--- src/rtl/load_store_unit.sv ---
// Load/store unit: byte/halfword/word accesses to a word-wide data memory with
// sign/zero extension, read-modify-write for sub-word stores, and alignment/range errors.
module load_store_unit #(
  parameter int unsigned ADDR_BITS = 16
) (
  input  logic        clk,
  input  logic        rst,
  input  logic        req_valid,
  output logic        req_ready,
  input  logic        req_write,
  input  logic [1:0]  req_size,
  input  logic        req_unsigned,
  input  logic [31:0] req_addr,
  input  logic [31:0] req_wdata,
  output logic        resp_valid,
  output logic [31:0] resp_rdata,
  output logic        resp_err,
  output logic [31:0] mem_addr,
  output logic [31:0] mem_wdata,
  output logic        mem_write,
  input  logic [31:0] mem_rdata
);

  typedef enum logic [2:0] {StIdle, StLoad, StRmwRd, StWrite, StErr} state_e;

  state_e      state_q, state_d;
  logic        write_q, write_d;
  logic [1:0]  size_q, size_d;
  logic        unsigned_q, unsigned_d;
  logic [31:0] addr_q, addr_d;
  logic [31:0] wdata_q, wdata_d;
  logic [31:0] merge_q, merge_d;
  logic        resp_valid_q, resp_valid_d;
  logic        resp_err_q, resp_err_d;
  logic [31:0] resp_rdata_q, resp_rdata_d;

  logic        accept;
  logic        req_err;
  logic [7:0]  byte_lane;
  logic [15:0] half_lane;
  logic [31:0] load_ext;
  logic [31:0] store_word;

  assign accept = req_valid && (state_q == StIdle);

  // Illegal size, misalignment, or any address bit at/above ADDR_BITS.
  assign req_err = (req_size == 2'b11)
                || ((req_size == 2'b10) && (req_addr[1:0] != 2'b00))
                || ((req_size == 2'b01) && req_addr[0])
                || (|(req_addr >> ADDR_BITS));

  assign byte_lane = mem_rdata[{addr_q[1:0], 3'b000} +: 8];
  assign half_lane = mem_rdata[{addr_q[1], 4'b0000} +: 16];

  always_comb begin
    load_ext = mem_rdata;
    unique case (size_q)
      2'b00:   load_ext = {{24{~unsigned_q & byte_lane[7]}}, byte_lane};
      2'b01:   load_ext = {{16{~unsigned_q & half_lane[15]}}, half_lane};
      default: load_ext = mem_rdata;
    endcase
  end

  always_comb begin
    store_word = merge_q;
    unique case (size_q)
      2'b00:   store_word[{addr_q[1:0], 3'b000} +: 8] = wdata_q[7:0];
      2'b01:   store_word[{addr_q[1], 4'b0000} +: 16] = wdata_q[15:0];
      default: store_word = wdata_q;
    endcase
  end

  always_comb begin
    state_d    = state_q;
    write_d    = write_q;
    size_d     = size_q;
    unsigned_d = unsigned_q;
    addr_d     = addr_q;
    wdata_d    = wdata_q;
    merge_d    = merge_q;
    unique case (state_q)
      StIdle: begin
        if (accept) begin
          write_d    = req_write;
          size_d     = req_size;
          unsigned_d = req_unsigned;
          addr_d     = req_addr;
          wdata_d    = req_wdata;
          if (req_err)                 state_d = StErr;
          else if (!req_write)         state_d = StLoad;
          else if (req_size == 2'b10)  state_d = StWrite;
          else                         state_d = StRmwRd;
        end
      end
      StRmwRd: begin
        merge_d = mem_rdata;
        state_d = StWrite;
      end
      StLoad, StWrite, StErr: state_d = StIdle;
      default: state_d = StIdle;
    endcase
  end

  // Response registers fire on leaving a final state, so the pulse lands in IDLE.
  always_comb begin
    resp_valid_d = (state_q == StLoad) || (state_q == StWrite) || (state_q == StErr);
    resp_err_d   = (state_q == StErr);
    resp_rdata_d = (state_q == StLoad) ? load_ext : 32'h0;
  end

  always_ff @(posedge clk or negedge rst) begin
    if (!rst) begin
      state_q      <= StIdle;
      write_q      <= 1'b0;
      size_q       <= 2'b00;
      unsigned_q   <= 1'b0;
      addr_q       <= 32'h0;
      wdata_q      <= 32'h0;
      merge_q      <= 32'h0;
      resp_valid_q <= 1'b0;
      resp_err_q   <= 1'b0;
      resp_rdata_q <= 32'h0;
    end else begin
      state_q      <= state_d;
      write_q      <= write_d;
      size_q       <= size_d;
      unsigned_q   <= unsigned_d;
      addr_q       <= addr_d;
      wdata_q      <= wdata_d;
      merge_q      <= merge_d;
      resp_valid_q <= resp_valid_d;
      resp_err_q   <= resp_err_d;
      resp_rdata_q <= resp_rdata_d;
    end
  end

  always_comb begin
    req_ready  = (state_q == StIdle);
    resp_valid = resp_valid_q;
    resp_err   = resp_err_q;
    resp_rdata = resp_rdata_q;
    mem_write  = (state_q == StWrite);
    mem_wdata  = (state_q == StWrite) ? store_word : 32'h0;
    if (!rst) begin
      mem_addr = 32'h0;
    end else if (state_q == StIdle) begin
      mem_addr = {req_addr[31:2], 2'b00};
    end else begin
      mem_addr = {addr_q[31:2], 2'b00};
    end
  end

  // write_q is kept for completeness of the latched request; the FSM already encodes it.
  logic unused_write;
  assign unused_write = write_q;

endmodule

--- config.mk ---
export PLATFORM = ihp-sg13g2
export DESIGN_NAME = load_store_unit
export DESIGN_NICKNAME = d
export VERILOG_FILES = /design/src/rtl/load_store_unit.sv
export SDC_FILE = /design/constraint.sdc
export NUM_CORES = 1
export LEC_CHECK = 0
export BUFFER_PORTS_ARGS = -buffer_cell sg13g2_buf_2
export CORE_ASPECT_RATIO = 1.75
export CORE_UTILIZATION = 48
export DETAILED_ROUTE_END_ITERATION = 10
export HOLD_SLACK_MARGIN = 0.02
export PLACE_DENSITY = 0.85
export SLEW_MARGIN = 20
export SYNTH_ARGS = -nofsm -noshare
export SYNTH_HDL_FRONTEND = slang
export SYNTH_SLANG_ARGS = --single-unit
--- constraint.sdc ---
create_clock -name clk -period 1 [get_ports clk]
set_input_delay 0.2 -clock clk [delete_from_list [all_inputs] [get_ports clk]]
set_output_delay 0.2 -clock clk [all_outputs]
set_load 0.01 [all_outputs]
### After elaboration in Yosys (flattened, before gate mapping)

Index checks and enable logic that the tools add are counted.

* register bits after elaboration: 136
* input bits: 103
* output and inout bits: 100
* logic and storage cells: 55

* $add $sub $neg: 2
* eq/ne operators: 9
* shift operators: 6
* muxes and demuxes: 13
* bitwise gates (word level): 3
* reduce and logical (&&, ||, !) cells: 13

Operators by type and width (count)
* $mux W32: 4
* $pmux W32 S2: 2
* $bwmux W32: 2
* $shift A16 B7 Y32 const A: 1
* $shift A8 B7 Y32 const A: 1
* $shiftx A16 B7 Y32: 1
* $shiftx A32 B6 Y16: 1
* $shiftx A32 B6 Y8: 1
* $shiftx A8 B7 Y32: 1
* $reduce_or A16 Y1: 1
* $neg A5 Y7: 2
* $eq A3 B2 Y1 const B: 2
* $mux W3: 2
* $pmux W3 S2: 1
* $logic_or A1 B1 Y1: 5
* $eq A2 B1 Y1 const B: 2
* $eq A2 B2 Y1 const B: 2
* $eq A3 B1 Y1 const B: 1
* $eq A3 B3 Y1 const B: 1
* $logic_and A1 B1 Y1: 3
* $logic_not A3 Y1: 1
* $and A1 B1 Y1: 2
* $logic_not A2 Y1: 1
* $mux W2: 1
* 5 further kinds: 5

### Logic depth before layout (Yosys ltp)

Gate-level depths: netlist of run 1.

* depth after elaboration: 8
* mapped depth: 8
* depth with buffers taken out: 4

### Worst setup path after synthesis of run 1

OpenSTA, ideal clock, no wires.

* path type: register -> output
* start point: reg addr_q[1]
* end point: out mem_wdata[29]
* arrival time: 908 ps
* required time: 800 ps
* slack: -108 ps
* stages on the path, launching flop included: 9
* buffers on the path: 4
* cells stage by stage: dfrbpq_1 -> buf_4 -> nor2b_1 -> buf_2 -> and2_1 -> buf_4 -> buf_8 -> a221oi_1 -> a21oi_1

* longest elaborated chain between the ends: 5
* elaborated cells between the ends (all ways): 10
* those cells by class: 2 x add/sub; 4 x shift; 4 x mux

Ends and longest elaborated chain
* from (decl): line 30 `logic [31:0] addr_q, addr_d;`
* from (signal assigned): line 128 `addr_q <= addr_d;`
* $neg A5 Y7, on equally long branches: line 68, 67
* $shiftx A16 B7 Y32, or another cell as far along: line 68 `2'b01: store_word[{addr_q[1], 4'b0000} +: 16] = wdata_q[15:0];`
* $bwmux W32, on equally long branches: line 68, 67
* $pmux W32 S2 (*): line 66 `unique case (size_q)`
* $mux W32 (*): line 143 `mem_wdata = (state_q == StWrite) ? store_word : 32'h0;`
* to (decl): line 19 `output logic [31:0] mem_wdata,`

Mark *: on every way between the ends. The rest lies on a longest branch, timed or not.

### Final worst setup path of run 1

* start point: reg addr_q[1]
* end point: out mem_wdata[23]

Same word-level chain as after synthesis.

==> parameters.txt, run 1 <==
Parameter                              Value

Synth
  Post-synth cell types ... 29
  Primary FF master, synth ... dfrbpq_1
  #FFs+latches synth ... 136
  Sequential area share after synthesis ... 0.541
  Netlist Area Pre-Place ... 12300 um2
  Mean post-synth cell area ... 19.9 um2
  Count of warnings emitted by yosys ... 1
  Syn Inst Count ... 619

STA
  RSZ-0062 raised after global routing ... true
  Worst Tran Pin Value ... 0.255 ns
  Slew Limit Fails ... 0
  Final cycle utilization of the critical path ... 1.59
  Max-fanout violation count ... 1
  Final setup fails ... 164
  Fin Clk Skew ... 0.00740 ns
  Headroom to the max-slew limit ... 0.898
  Final min period ... 1.59 ns
  Worst hold margin ... 0.0326 ns
  Maximum clock rate ... 629 MHz
  Fin. Hold Viols ... 0
  Minimum setup slack in the final design ... -0.590 ns

Clocking
  CTS tree ... done
  Number of H-tree levels ... 5
  Number of buffers inserted during clock tree synthesis ... 49
  TritonCTS Sinks ... 136
  Worst-skew pair later-pin latency ... 0.37 ns
  Clock-pin slew on the worst setup and hold paths ... 0.03 ns
  Max Buffers Root-to-Sink ... 3
  Clock tree root buffer cell ... buf_8

Power and ir drop
  Worst-case vdd ir drop ... 19.7 mV
  Power density over cell area ... 910 nW/um2
  Overall Power ... 17.5 mW
  Leak pwr ... 602 nW

Final layout
  Inserted Diodes ... 0
  Most frequent cells in the layout ... buf_2, dfrbpq_1, mux2_1, buf_8, buf_1
  Number of fill cells in the layout ... 853
  Most common cell after layout, fill and taps aside ... buf_2
  Final #Nets ... 1165
  Cell area after layout ... 19300 um2
  Share of layout cells above drive strength 1 ... 0.403
  Syn-to-layout area delta ... 56.3%

Placement
  Placer's final routability congestion estimate ... 0.600
  Area after detailed placement ... 15400 um2
  Number of buffer cells added on primary ports ... 200
  HPWL after detailed placement ... 25.3 mm
  Worst slack after detailed placement ... -0.164 ns

Worst hold path
  Class of the worst hold path ... input port to flop
  Startpoint of the worst hold path ... req_wdata[24]
  Hold path depth ... 2

Job
  Count of max-cap constraint violations ... 0

Routing
  Wirelength per Cell ... 35.5 um
  Via count ... 6854
  Number of search-and-repair iterations in the first detailed-routing pass ... 5
  Detailed-route wire length ... 37.9 mm
  Ratio of routed vias to standard cells ... 6.42
  Metal3 wire length ... 14.7 mm
  Routed length on Metal4 ... 4.11 mm
  First DRT Iteration DRCs ... 561
  Metal2 routed wirelength after detailed routing ... 19.0 mm
  DR top layer ... Metal5
  # DRC ... 0
  Post-route ant nets ... 0

Setup path
  Cell depth of the worst flop-to-flop path ... 7
  Crit path required time ... 0.80 ns
  CP startpoint kind ... flop
  Launch instance of the worst register-to-register path ... addr_q[1]
  Peak fanout along the critical path ... 5
  Category of the most critical setup path ... flop to primary output
  Critical path capture point type ... primary output
  Arr. time, crit path ... 1.39 ns
  Launch point of the critical path ... addr_q[1]

GRT
  Number of global-route vias before repair ... 6687
  Remaining global-route overflow ... 0
  Initial antenna violation count ... 0
  Global router's overall resource usage ... 0.118
  Largest net degree at the start of global routing ... 17
  Global-route wire length before repair ... 50.3 mm

Outcome
  Outcome ... finished, violations left
  Violated checks ... fanout limit, setup timing

Floorplanning
  Core Region ... 25000 um2
  Tap cells ... 0
  Effective utilization at floorplan ... 0.492
  Width of the die ... 156 um
  Total number of placement rows ... 55
  Die height ... 247 um
  Die ar. ... 38500 um2
  I/O Pins ... 203
[kinds of logic (layout without fill, tap and decap cells)]
logic type,Yosys count,count (layout),share of synthesized area
flip-flops,136,136,0.541
other,1,2,0.000589
AND/OR/NAND/NOR,158,158,0.114
AO/OA/AOI/OAI,125,125,0.102
buffers and inverters,71,519,0.0521
multiplexers,128,128,0.190
[state kept, by name, summed over array words and instances (netlist names)]
name	cells
addr_q	32
merge_q	32
resp_rdata	32
wdata_q	32
state_q	3
size_q	2
resp_err	1
resp_valid	1
unsigned_q	1
[synth_stat cells, types with 2 or more instances]
| cell type | instances | area [um2] |
|---|---|---|
| nor3_2 | 2 | 32.7 |
| nand3_1 | 2 | 18.1 |
| or2_1 | 2 | 18.1 |
| nand2_1 | 70 | 508 |
| buf_1 | 15 | 109 |
| o21ai_1 | 34 | 308 |
| a21oi_1 | 58 | 526 |
| nor2b_1 | 7 | 63.5 |
| buf_2 | 28 | 254 |
| a22oi_1 | 15 | 163 |
| nor4_1 | 7 | 76.2 |
| and3_1 | 16 | 203 |
| nand2b_1 | 2 | 18.1 |
| nor2_1 | 3 | 21.8 |
| buf_4 | 8 | 116 |
| mux2_1 | 127 | 2300 |
| and2_1 | 39 | 354 |
| a221oi_1 | 16 | 232 |
| nor3_1 | 5 | 45.4 |
| inv_1 | 17 | 92.5 |
| dfrbpq_1 | 136 | 6660 |
| buf_8 | 3 | 70.8 |
[routing by layer]
layer | global-route usage | vias to the layer above
Metal2 | 0.292 | 3214
Metal4 | 0.0254 | 24
Metal3 | 0.169 | 416
Metal5 | 0 | -
Metal1 | - | 3200
[final timing paths]
kind | end | slack [ns]
setup / recovery | mem_wdata[23] | -0.59
hold / removal | wdata_q[24] | 0.03
setup reg to reg | resp_rdata[0] | -0.18
hold reg to reg | addr_q[24] | 0.32
max in group asynchronous | resp_rdata[10] | 0.30
min in group asynchronous | addr_q[20] | 0.17
[report_power, final]
group / total (mW) / switching (mW) / internal (mW)
combinational: 2.65 / 1.18 / 1.48
sequential: 8.08 / 0.265 / 7.82
clock: 6.79 / 2.03 / 4.76
[per-stage QoR]
step,utilization,instances,TNS (ns)
after floorplan,-,620,-2.02
after global placement,0.615,924,-7.15
after detailed placement,0.616,927,-10.59
after CTS,0.732,1043,-32.57
after global routing,0.769,1068,-52.65
final,0.769,1068,-44.37
[cell type report]
cell class | count | area [um2] | area share
tie cells | 2 | 14.5 | 0.000754
clock buffers | 49 | 1500 | 0.0781
multi-input cells | 411 | 5270 | 0.274
clock inverters | 8 | 43.5 | 0.00226
flip-flops and latches | 136 | 6670 | 0.347
inverters | 17 | 103 | 0.00537
repair buffers | 445 | 5640 | 0.293
[critical path, stage by stage, from the launching register on]
cell	delay (ns)
dfrbpq_2	0.22
buf_2	0.10
buf_8	0.08
buf_8	0.07
buf_2	0.08
and3_1	0.09
o21ai_1	0.18
a21oi_2	0.10
buf_2	0.11
[what timing repair did]
item	in CTS	in global routing
resized for setup	88	71
pin swaps	61	25
gates cloned	0	0
hold buffers	39	13
hold endpoints to repair	42	15
setup endpoints to repair	189	192
setup buffers	25	15
(Power assumes the default switching activity.)
==> run 2: changes to the inputs <==
--- a/config.mk
+++ b/config.mk
@@ -5,12 +5,13 @@
 export SDC_FILE = /design/constraint.sdc
 export NUM_CORES = 1
 export LEC_CHECK = 0
-export BUFFER_PORTS_ARGS = -buffer_cell sg13g2_buf_2
 export CORE_ASPECT_RATIO = 1.75
-export CORE_UTILIZATION = 48
+export CORE_UTILIZATION = 50
+export CTS_BUF_LIST = sg13g2_buf_4 sg13g2_buf_8
 export DETAILED_ROUTE_END_ITERATION = 10
+export DONT_BUFFER_PORTS = 1
 export HOLD_SLACK_MARGIN = 0.02
-export PLACE_DENSITY = 0.85
+export PLACE_DENSITY = 0.78
 export SLEW_MARGIN = 20
 export SYNTH_ARGS = -nofsm -noshare
 export SYNTH_HDL_FRONTEND = slang
==> run 2 against run 1 <==
  * The run still ends with fanout limit, setup timing unresolved
  * Clock power decreased by 20%
  * Design area decreased by 8.1%
  * Combinational power decreased by 8.7%
  * Via count decreased by 11%
  * Hold slack got worse by 0.013 ns
  * Total power decreased by 9.3%
  * Sequential power about the same
  * Clock skew increased by 0.0034 ns
  * Core utilization decreased by 3.5 points
  * Wire length decreased by 11%
  * Final cell count decreased by 17%
  * Register-to-register slack got worse by 0.02 ns
  * Highest routed layer unchanged
==> parameters.txt, run 2 (synthesis results as in run 1) <==
Parameter                              Value

Floorplanning
  Tap cells ... 0 (unchanged)
  I/O Pins ... 203 (unchanged)
  Die height ... 243 um (-1.7%)
  Effective utilization at floorplan ... 0.511 (+0.0193)
  Core Region ... 24100 um2 (-3.8%)
  Total number of placement rows ... 54 (-1.8%)
  Die ar. ... 37300 um2 (-3.3%)
  Width of the die ... 154 um (-1.6%)

Setup path
  Critical path capture point type ... primary output
  Cell depth of the worst flop-to-flop path ... 8 (+1)
  Peak fanout along the critical path ... 6 (+1)
  Crit path required time ... 0.80 ns (about the same)
  Arr. time, crit path ... 1.26 ns (-0.13 ns)
  Category of the most critical setup path ... flop to primary output
  CP startpoint kind ... flop

Power and ir drop
  Clk network pwr share ... 0.340 (-0.047)
  Leak pwr ... 613 nW (+1.9%)
  Switching share of power ... 0.191 (-0.00744)
  Fraction of power consumed by combinational cells ... 0.152 (about the same)
  Power density over cell area ... 899 nW/um2 (-1.2%)
  Worst-case vdd ir drop ... 15.6 mV (-21%)
  Switching power summed over all nets ... 3.03 mW (-13%)
  Sequential group share of total power ... 0.507 (+0.046)
  Internal power ... 12.9 mW (-8.4%)

GRT
  Global router's overall resource usage ... 0.112 (-0.00585)
  Global-route wire length before repair ... 45.6 mm (-9.3%)
  Remaining global-route overflow ... 0 (unchanged)
  Largest net degree at the start of global routing ... 167 (+150)
  Initial antenna violation count ... 0 (unchanged)
  Number of global-route vias before repair ... 5658 (-15%)

Job
  Count of max-cap constraint violations ... 0 (unchanged)

STA
  Final cycle utilization of the critical path ... 1.46 (-0.133)
  Maximum clock rate ... 686 MHz (+9.1%)
  Final setup fails ... 162 (-1.2%)
  Worst hold margin ... 0.0193 ns (-0.0133 ns)
  Slew Limit Fails ... 0 (unchanged)
  Minimum setup slack in the final design ... -0.457 ns (+0.133 ns)
  Fin. Hold Viols ... 0 (unchanged)
  Max-fanout violation count ... 1 (unchanged)
  Headroom to the max-slew limit ... 0.907 (+0.00832)
  Worst Tran Pin Value ... 0.234 ns (-0.0209 ns)
  Final min period ... 1.46 ns (-0.133 ns)
  Fin Clk Skew ... 0.0108 ns (+0.00344 ns)
  RSZ-0062 raised after global routing ... true

Routing
  Ratio of routed vias to standard cells ... 6.93 (+8.0%)
  Post-route ant nets ... 0 (unchanged)
  # DRC ... 0 (unchanged)
  First DRT Iteration DRCs ... 542 (-3.4%)
  Number of search-and-repair iterations in the first detailed-routing pass ... 4 (-1)
  Via count ... 6121 (-11%)
  Detailed-route wire length ... 33.8 mm (-11%)
  Wirelength per Cell ... 38.3 um (+8.0%)

Clocking
  Clock tree root buffer cell ... buf_8
  Clock-pin slew on the worst setup and hold paths ... 0.03 ns (about the same)
  Number of buffers inserted during clock tree synthesis ... 49 (unchanged)
  CTS tree ... done
  Max Buffers Root-to-Sink ... 3 (unchanged)
  TritonCTS Sinks ... 136 (unchanged)
  Worst-skew pair later-pin latency ... 0.30 ns (-0.07 ns)
  Number of H-tree levels ... 5 (unchanged)

Placement
  Area after detailed placement ... 13400 um2 (-13%)
  HPWL after detailed placement ... 22.9 mm (-9.7%)
  Number of buffer cells added on primary ports ... 0 (-100%)
  Placer's final routability congestion estimate ... 0.576 (-4.1%)

Final layout
  Share of layout cells above drive strength 1 ... 0.304 (-0.0991)
  Most common cell after layout, fill and taps aside ... dfrbpq_1
  Final core occ ... 0.734 (-0.0349)
  Inserted Diodes ... 0 (unchanged)
  Cell area after layout ... 17700 um2 (-8.1%)
  Final #Nets ... 979 (-16%)
  Most frequent cells in the layout ... dfrbpq_1, mux2_1, dlygate4sd3_1, buf_8, buf_1
  Syn-to-layout area delta ... 43.6%

Outcome
  Outcome ... finished, violations left
  Violated checks ... fanout limit, setup timing

Worst hold path
  Class of the worst hold path ... input port to async pin
## run 2: cell types whose count changed in the layout (fill, tap and decap cells not counted), moves of 9 or more
cell | previous run | this run
and2_2 | 1 | 31
buf_16 | 32 | 23
buf_1 | 80 | 62
nand2_2 | 14 | 23
dlygate4sd3_1 | 52 | 92
buf_2 | 235 | 38
nand2_1 | 56 | 47
and2_1 | 38 | 8
## run 2: worst paths after layout
| path | start | to | slack (ns) |
|---|---|---|---|
| max in group asynchronous | rst | merge_q[10] | 0.79 |
| worst max register to register | state_q[2] | resp_rdata[31] | -0.20 |
| worst min register to register | merge_q[15] | merge_q[15] | 0.31 |
| worst min-delay path | rst | addr_q[5] | 0.02 |
| worst max-delay path | size_q[0] | mem_wdata[25] | -0.46 |
| min in group clk | mem_rdata[8] | merge_q[8] | 0.04 |
## run 2: through the flow
| stage | power, mW | std cells | setup WS [ns] | setup TNS (ns) |
|---|---|---|---|---|
| 2_1_floorplan | 9.19 | 620 | -0.0833 | -2.02 |
| 3_3_place_gp | 9.64 | 684 | -0.116 | -5.60 |
| 3_5_place_dp | 9.71 | 684 | -0.170 | -7.71 |
| 4_1_cts | 15.4 | 814 | -0.425 | -44.86 |
| 5_1_grt | 16.4 | 883 | -0.524 | -45.21 |
| 6_report | 15.9 | 883 | -0.457 | -35.17 |
## run 2: timing repair
| action | 4_1_cts | 5_1_grt |
|---|---|---|
| resized for setup | 101 | 85 |
| hold buffers | 38 | 54 |
| setup buffers | 35 | 31 |
| pin swaps | 48 | 40 |
| endpoints found under the setup margin | 139 | 195 |
| hold endpoints to repair | 42 | 54 |
## run 2: power groups by stage
stage / clock network (mW) / registers [mW] / logic, mW
after floorplan: 0 / 7.98 / 1.21
final: 5.41 / 8.06 / 2.42
after global placement: 0 / 8.08 / 1.56
after global routing: 5.71 / 8.09 / 2.55
after CTS: 5.41 / 8.05 / 1.97
after detailed placement: 0 / 8.08 / 1.62
## run 2: worst max-delay path, stage by stage (launching register included)
cell and delay, ns:
dfrbpq_2 0.21, buf_1 0.07, or2_1 0.14, a21oi_2 0.10, buf_1 0.13, nand2_1 0.09, a21oi_1 0.11, buf_2 0.12
## run 2: area by class of cell
class / instances / area, um2
tie: 2 / 14.5
sequential: 136 / 6680
clock buffer: 49 / 1160
inverter: 17 / 111
clock inverter: 9 / 49.0
multi-input combinational: 411 / 5390
fill: 868 / 6420
timing repair buffer: 259 / 4290
## run 2: routing by layer
layer   vias up  global-route usage  wire length [um]
Metal2     2941               0.298             17500
Metal1     2813                   -                 -
Metal4        2              0.0166              3000
Metal3      365               0.154             13400
Metal5        -                   0                 1
==> run 3: changes to the inputs <==
--- a/config.mk
+++ b/config.mk
@@ -11,7 +11,8 @@
 export DETAILED_ROUTE_END_ITERATION = 10
 export DONT_BUFFER_PORTS = 1
 export HOLD_SLACK_MARGIN = 0.02
-export PLACE_DENSITY = 0.78
+export PLACE_DENSITY = 0.75
+export REMOVE_ABC_BUFFERS = 1
 export SLEW_MARGIN = 20
 export SYNTH_ARGS = -nofsm -noshare
 export SYNTH_HDL_FRONTEND = slang
==> constraint.sdc (replaced) <==
create_clock -name clk -period 1.4 [get_ports clk]
set_input_delay 0.28 -clock clk [delete_from_list [all_inputs] [get_ports clk]]
set_output_delay 0.28 -clock clk [all_outputs]
set_load 0.01 [all_outputs]
==> run 3 against run 2 <==
  * The flow still finishes with violations (fanout limit, setup timing)
  * Hold slack better by 0.062 ns
  * Combinational power is 49% lower
  * Critical path depth is 1 higher
  * Global-route usage is 0.86 points lower
==> parameters.txt, run 3 (synthesis results as in run 1) <==
Parameter                              Value

Placement
  Area after detailed placement ... 12500 um2 (-6.5%)
  Worst slack after detailed placement ... 0.0203 ns (+0.190 ns)
  Number of buffer cells added on primary ports ... 0 (unchanged)
  HPWL after detailed placement ... 21.5 mm (-5.8%)
  Placer's final routability congestion estimate ... 0.593 (+3.0%)

Power and ir drop
  Power density over cell area ... 738 nW/um2 (-18%)
  Switching share of power ... 0.187 (-0.00397)
  Leak pwr ... 723 nW (+18%)
  Sequential group share of total power ... 0.530 (+0.023)
  Overall Power ... 10.9 mW (-32%)
  Switching power summed over all nets ... 2.03 mW (-33%)
  Internal power ... 8.83 mW (-31%)
  Worst-case vdd ir drop ... 8.35 mV (-46%)
  Fraction of power consumed by combinational cells ... 0.114 (-0.038)
  Clk network pwr share ... 0.355 (+0.015)

Clocking
  Clock tree root buffer cell ... buf_8
  TritonCTS Sinks ... 136 (unchanged)
  Clock-pin slew on the worst setup and hold paths ... 0.03 ns (about the same)
  Number of buffers inserted during clock tree synthesis ... 49 (unchanged)
  Worst-skew pair later-pin latency ... 0.30 ns (about the same)
  Number of H-tree levels ... 5 (unchanged)
  CTS tree ... done
  Hold-fix buffer count after cts ... 0 (-100%)
  Max Buffers Root-to-Sink ... 3 (unchanged)

STA
  Slew Limit Fails ... 0 (unchanged)
  Headroom to the max-slew limit ... 0.863 (-0.0439)
  Maximum clock rate ... 626 MHz
  Fin Clk Skew ... 0.0126 ns (+0.00173 ns)
  Minimum setup slack in the final design ... -0.196 ns (+0.261 ns)
  Final setup fails ... 32 (-80%)
  Worst hold margin ... 0.0817 ns (+0.0624 ns)
  Max-fanout violation count ... 1 (unchanged)
  Final cycle utilization of the critical path ... 1.14
  Fin. Hold Viols ... 0 (unchanged)
  RSZ-0062 raised after global routing ... true
  Worst Tran Pin Value ... 0.344 ns (+0.110 ns)
  Final min period ... 1.60 ns

Setup path
  Peak fanout along the critical path ... 7 (+1)
  Slowest stage delay, CP ... 0.24 ns (+0.03 ns)
  Cell depth of the worst flop-to-flop path ... 8 (unchanged)
  Launch point of the critical path ... addr_q[1]
  Arr. time, crit path ... 1.32 ns (+0.06 ns)
  CP startpoint kind ... flop
  Number of cells on the critical path ... 8 (+1)
  Setup crit end ... mem_wdata[5]
  Category of the most critical setup path ... flop to primary output
  Standard cell with the maximum stage delay on the critical path ... dfrbpq_2
  Worst R2R End ... resp_rdata[6]
  Crit path max-delay family ... buffers and inverters
  Cell Chain, Critical Path ... buf_8 -> buf_2 -> inv_4 -> a21oi_2 -> buf_8 -> buf_1 -> nand2_1 -> a21oi_2
  Critical path capture point type ... primary output
  Crit path required time ... 1.12 ns (+0.32 ns)
  Launch instance of the worst register-to-register path ... addr_q[1]
  Reg-to-reg slack, setup ... 0.12 ns (+0.32 ns)
  Number of buffers and inverters on the critical path ... 5 (+2)

GRT
  Remaining global-route overflow ... 0 (unchanged)
  Global-route wire length before repair ... 42.0 mm (-7.9%)
  Largest net degree at the start of global routing ... 167 (unchanged)
  Global router's overall resource usage ... 0.104 (-0.00857)
  Initial antenna violation count ... 0 (unchanged)
  Number of global-route vias before repair ... 5293 (-6.5%)

Routing
  # DRC ... 0 (unchanged)
  First DRT Iteration DRCs ... 460 (-15%)
  Ratio of routed vias to standard cells ... 7.26 (+4.7%)
  Via count ... 5363 (-12%)
  Wirelength per Cell ... 39.4 um (+2.8%)
  Number of search-and-repair iterations in the first detailed-routing pass ... 4 (unchanged)
  Post-route ant nets ... 0 (unchanged)
  Detailed-route wire length ... 29.1 mm (-14%)

Final layout
  Most common cell after layout, fill and taps aside ... dfrbpq_1
  Inserted Diodes ... 0 (unchanged)
  Cell area after layout ... 14700 um2 (-17%)
  Final core occ ... 0.611 (-0.123)
  Most frequent cells in the layout ... dfrbpq_1, mux2_1, buf_8, nand2_1, buf_1
  Final #Nets ... 836 (-15%)
  Share of layout cells above drive strength 1 ... 0.268 (-0.0356)
  Syn-to-layout area delta ... 19.5%

Floorplanning
  Width of the die ... 154 um (unchanged)
  Core Region ... 24100 um2 (unchanged)
  Die ar. ... 37300 um2 (unchanged)
  I/O Pins ... 203 (unchanged)
  Tap cells ... 0 (unchanged)
  Effective utilization at floorplan ... 0.511 (unchanged)
  Die height ... 243 um (unchanged)
  Total number of placement rows ... 54 (unchanged)

Job
  Count of max-cap constraint violations ... 0 (unchanged)

Outcome
  Outcome ... finished, violations left
  Violated checks ... fanout limit, setup timing

Worst hold path
  Class of the worst hold path ... input port to flop
run 3: changes by cell type in the layout (fill, tap and decap cells not counted), sizes merged:
cell         change
dlygate4sd3     -92
inv              -1
buf             -51
run 3: metal layers:
metal,GRT usage,part of all wire,wire length [um],vias to the layer above
Metal5,0,0.00017,5,-
Metal4,0.0141,0.087,2530,2
Metal3,0.150,0.42,12300,294
Metal2,0.267,0.49,14300,2550
Metal1,-,-,-,2517
run 3: what timing repair did:
item                                    4_1_cts  5_1_grt
setup buffers                                25       11
gates resized for setup                      93       47
pin swaps                                    39       24
endpoints found under the setup margin       61       62
run 3: how the worst min path moves through the flow:
stage,start,slack (ns),cells past startpoint,to
detailed placement,merge_q[15],0.30,2,merge_q[15]
global route,mem_rdata[23],0.06,2,resp_rdata[23]
CTS,mem_rdata[29],0.07,2,resp_rdata[29]
floorplan,merge_q[15],0.26,2,merge_q[15]
global placement,merge_q[15],0.28,2,merge_q[15]
finish,mem_rdata[25],0.08,2,resp_rdata[25]
run 3: layout make-up:
type / count / area, um2
tie cells: 2 / 14.5
clock buffers: 49 / 1160
repair buffers: 116 / 1480
flip-flops and latches: 136 / 6680
clock inverters: 8 / 43.5
fillers: 1105 / 9380
inverters: 17 / 102
multi-input cells: 411 / 5250
run 3: power groups by stage:
stage / Clock [mW] / Combinational [mW] / Sequential [mW]
2_1_floorplan: 0 / 0.695 / 5.73
3_3_place_gp: 0 / 0.890 / 5.77
3_5_place_dp: 0 / 0.923 / 5.78
4_1_cts: 3.89 / 1.12 / 5.76
5_1_grt: 4.09 / 1.32 / 5.79
6_report: 3.86 / 1.24 / 5.76
run 3: through the flow:
| stage | instances | TNS [ns] |
|---|---|---|
| global route | 739 | -8.52 |
| finish | 739 | -4.46 |
| CTS | 729 | -1.86 |
| floorplan | 566 | -148.18 |
| detailed placement | 649 | 0 |
| global placement | 648 | 0 |
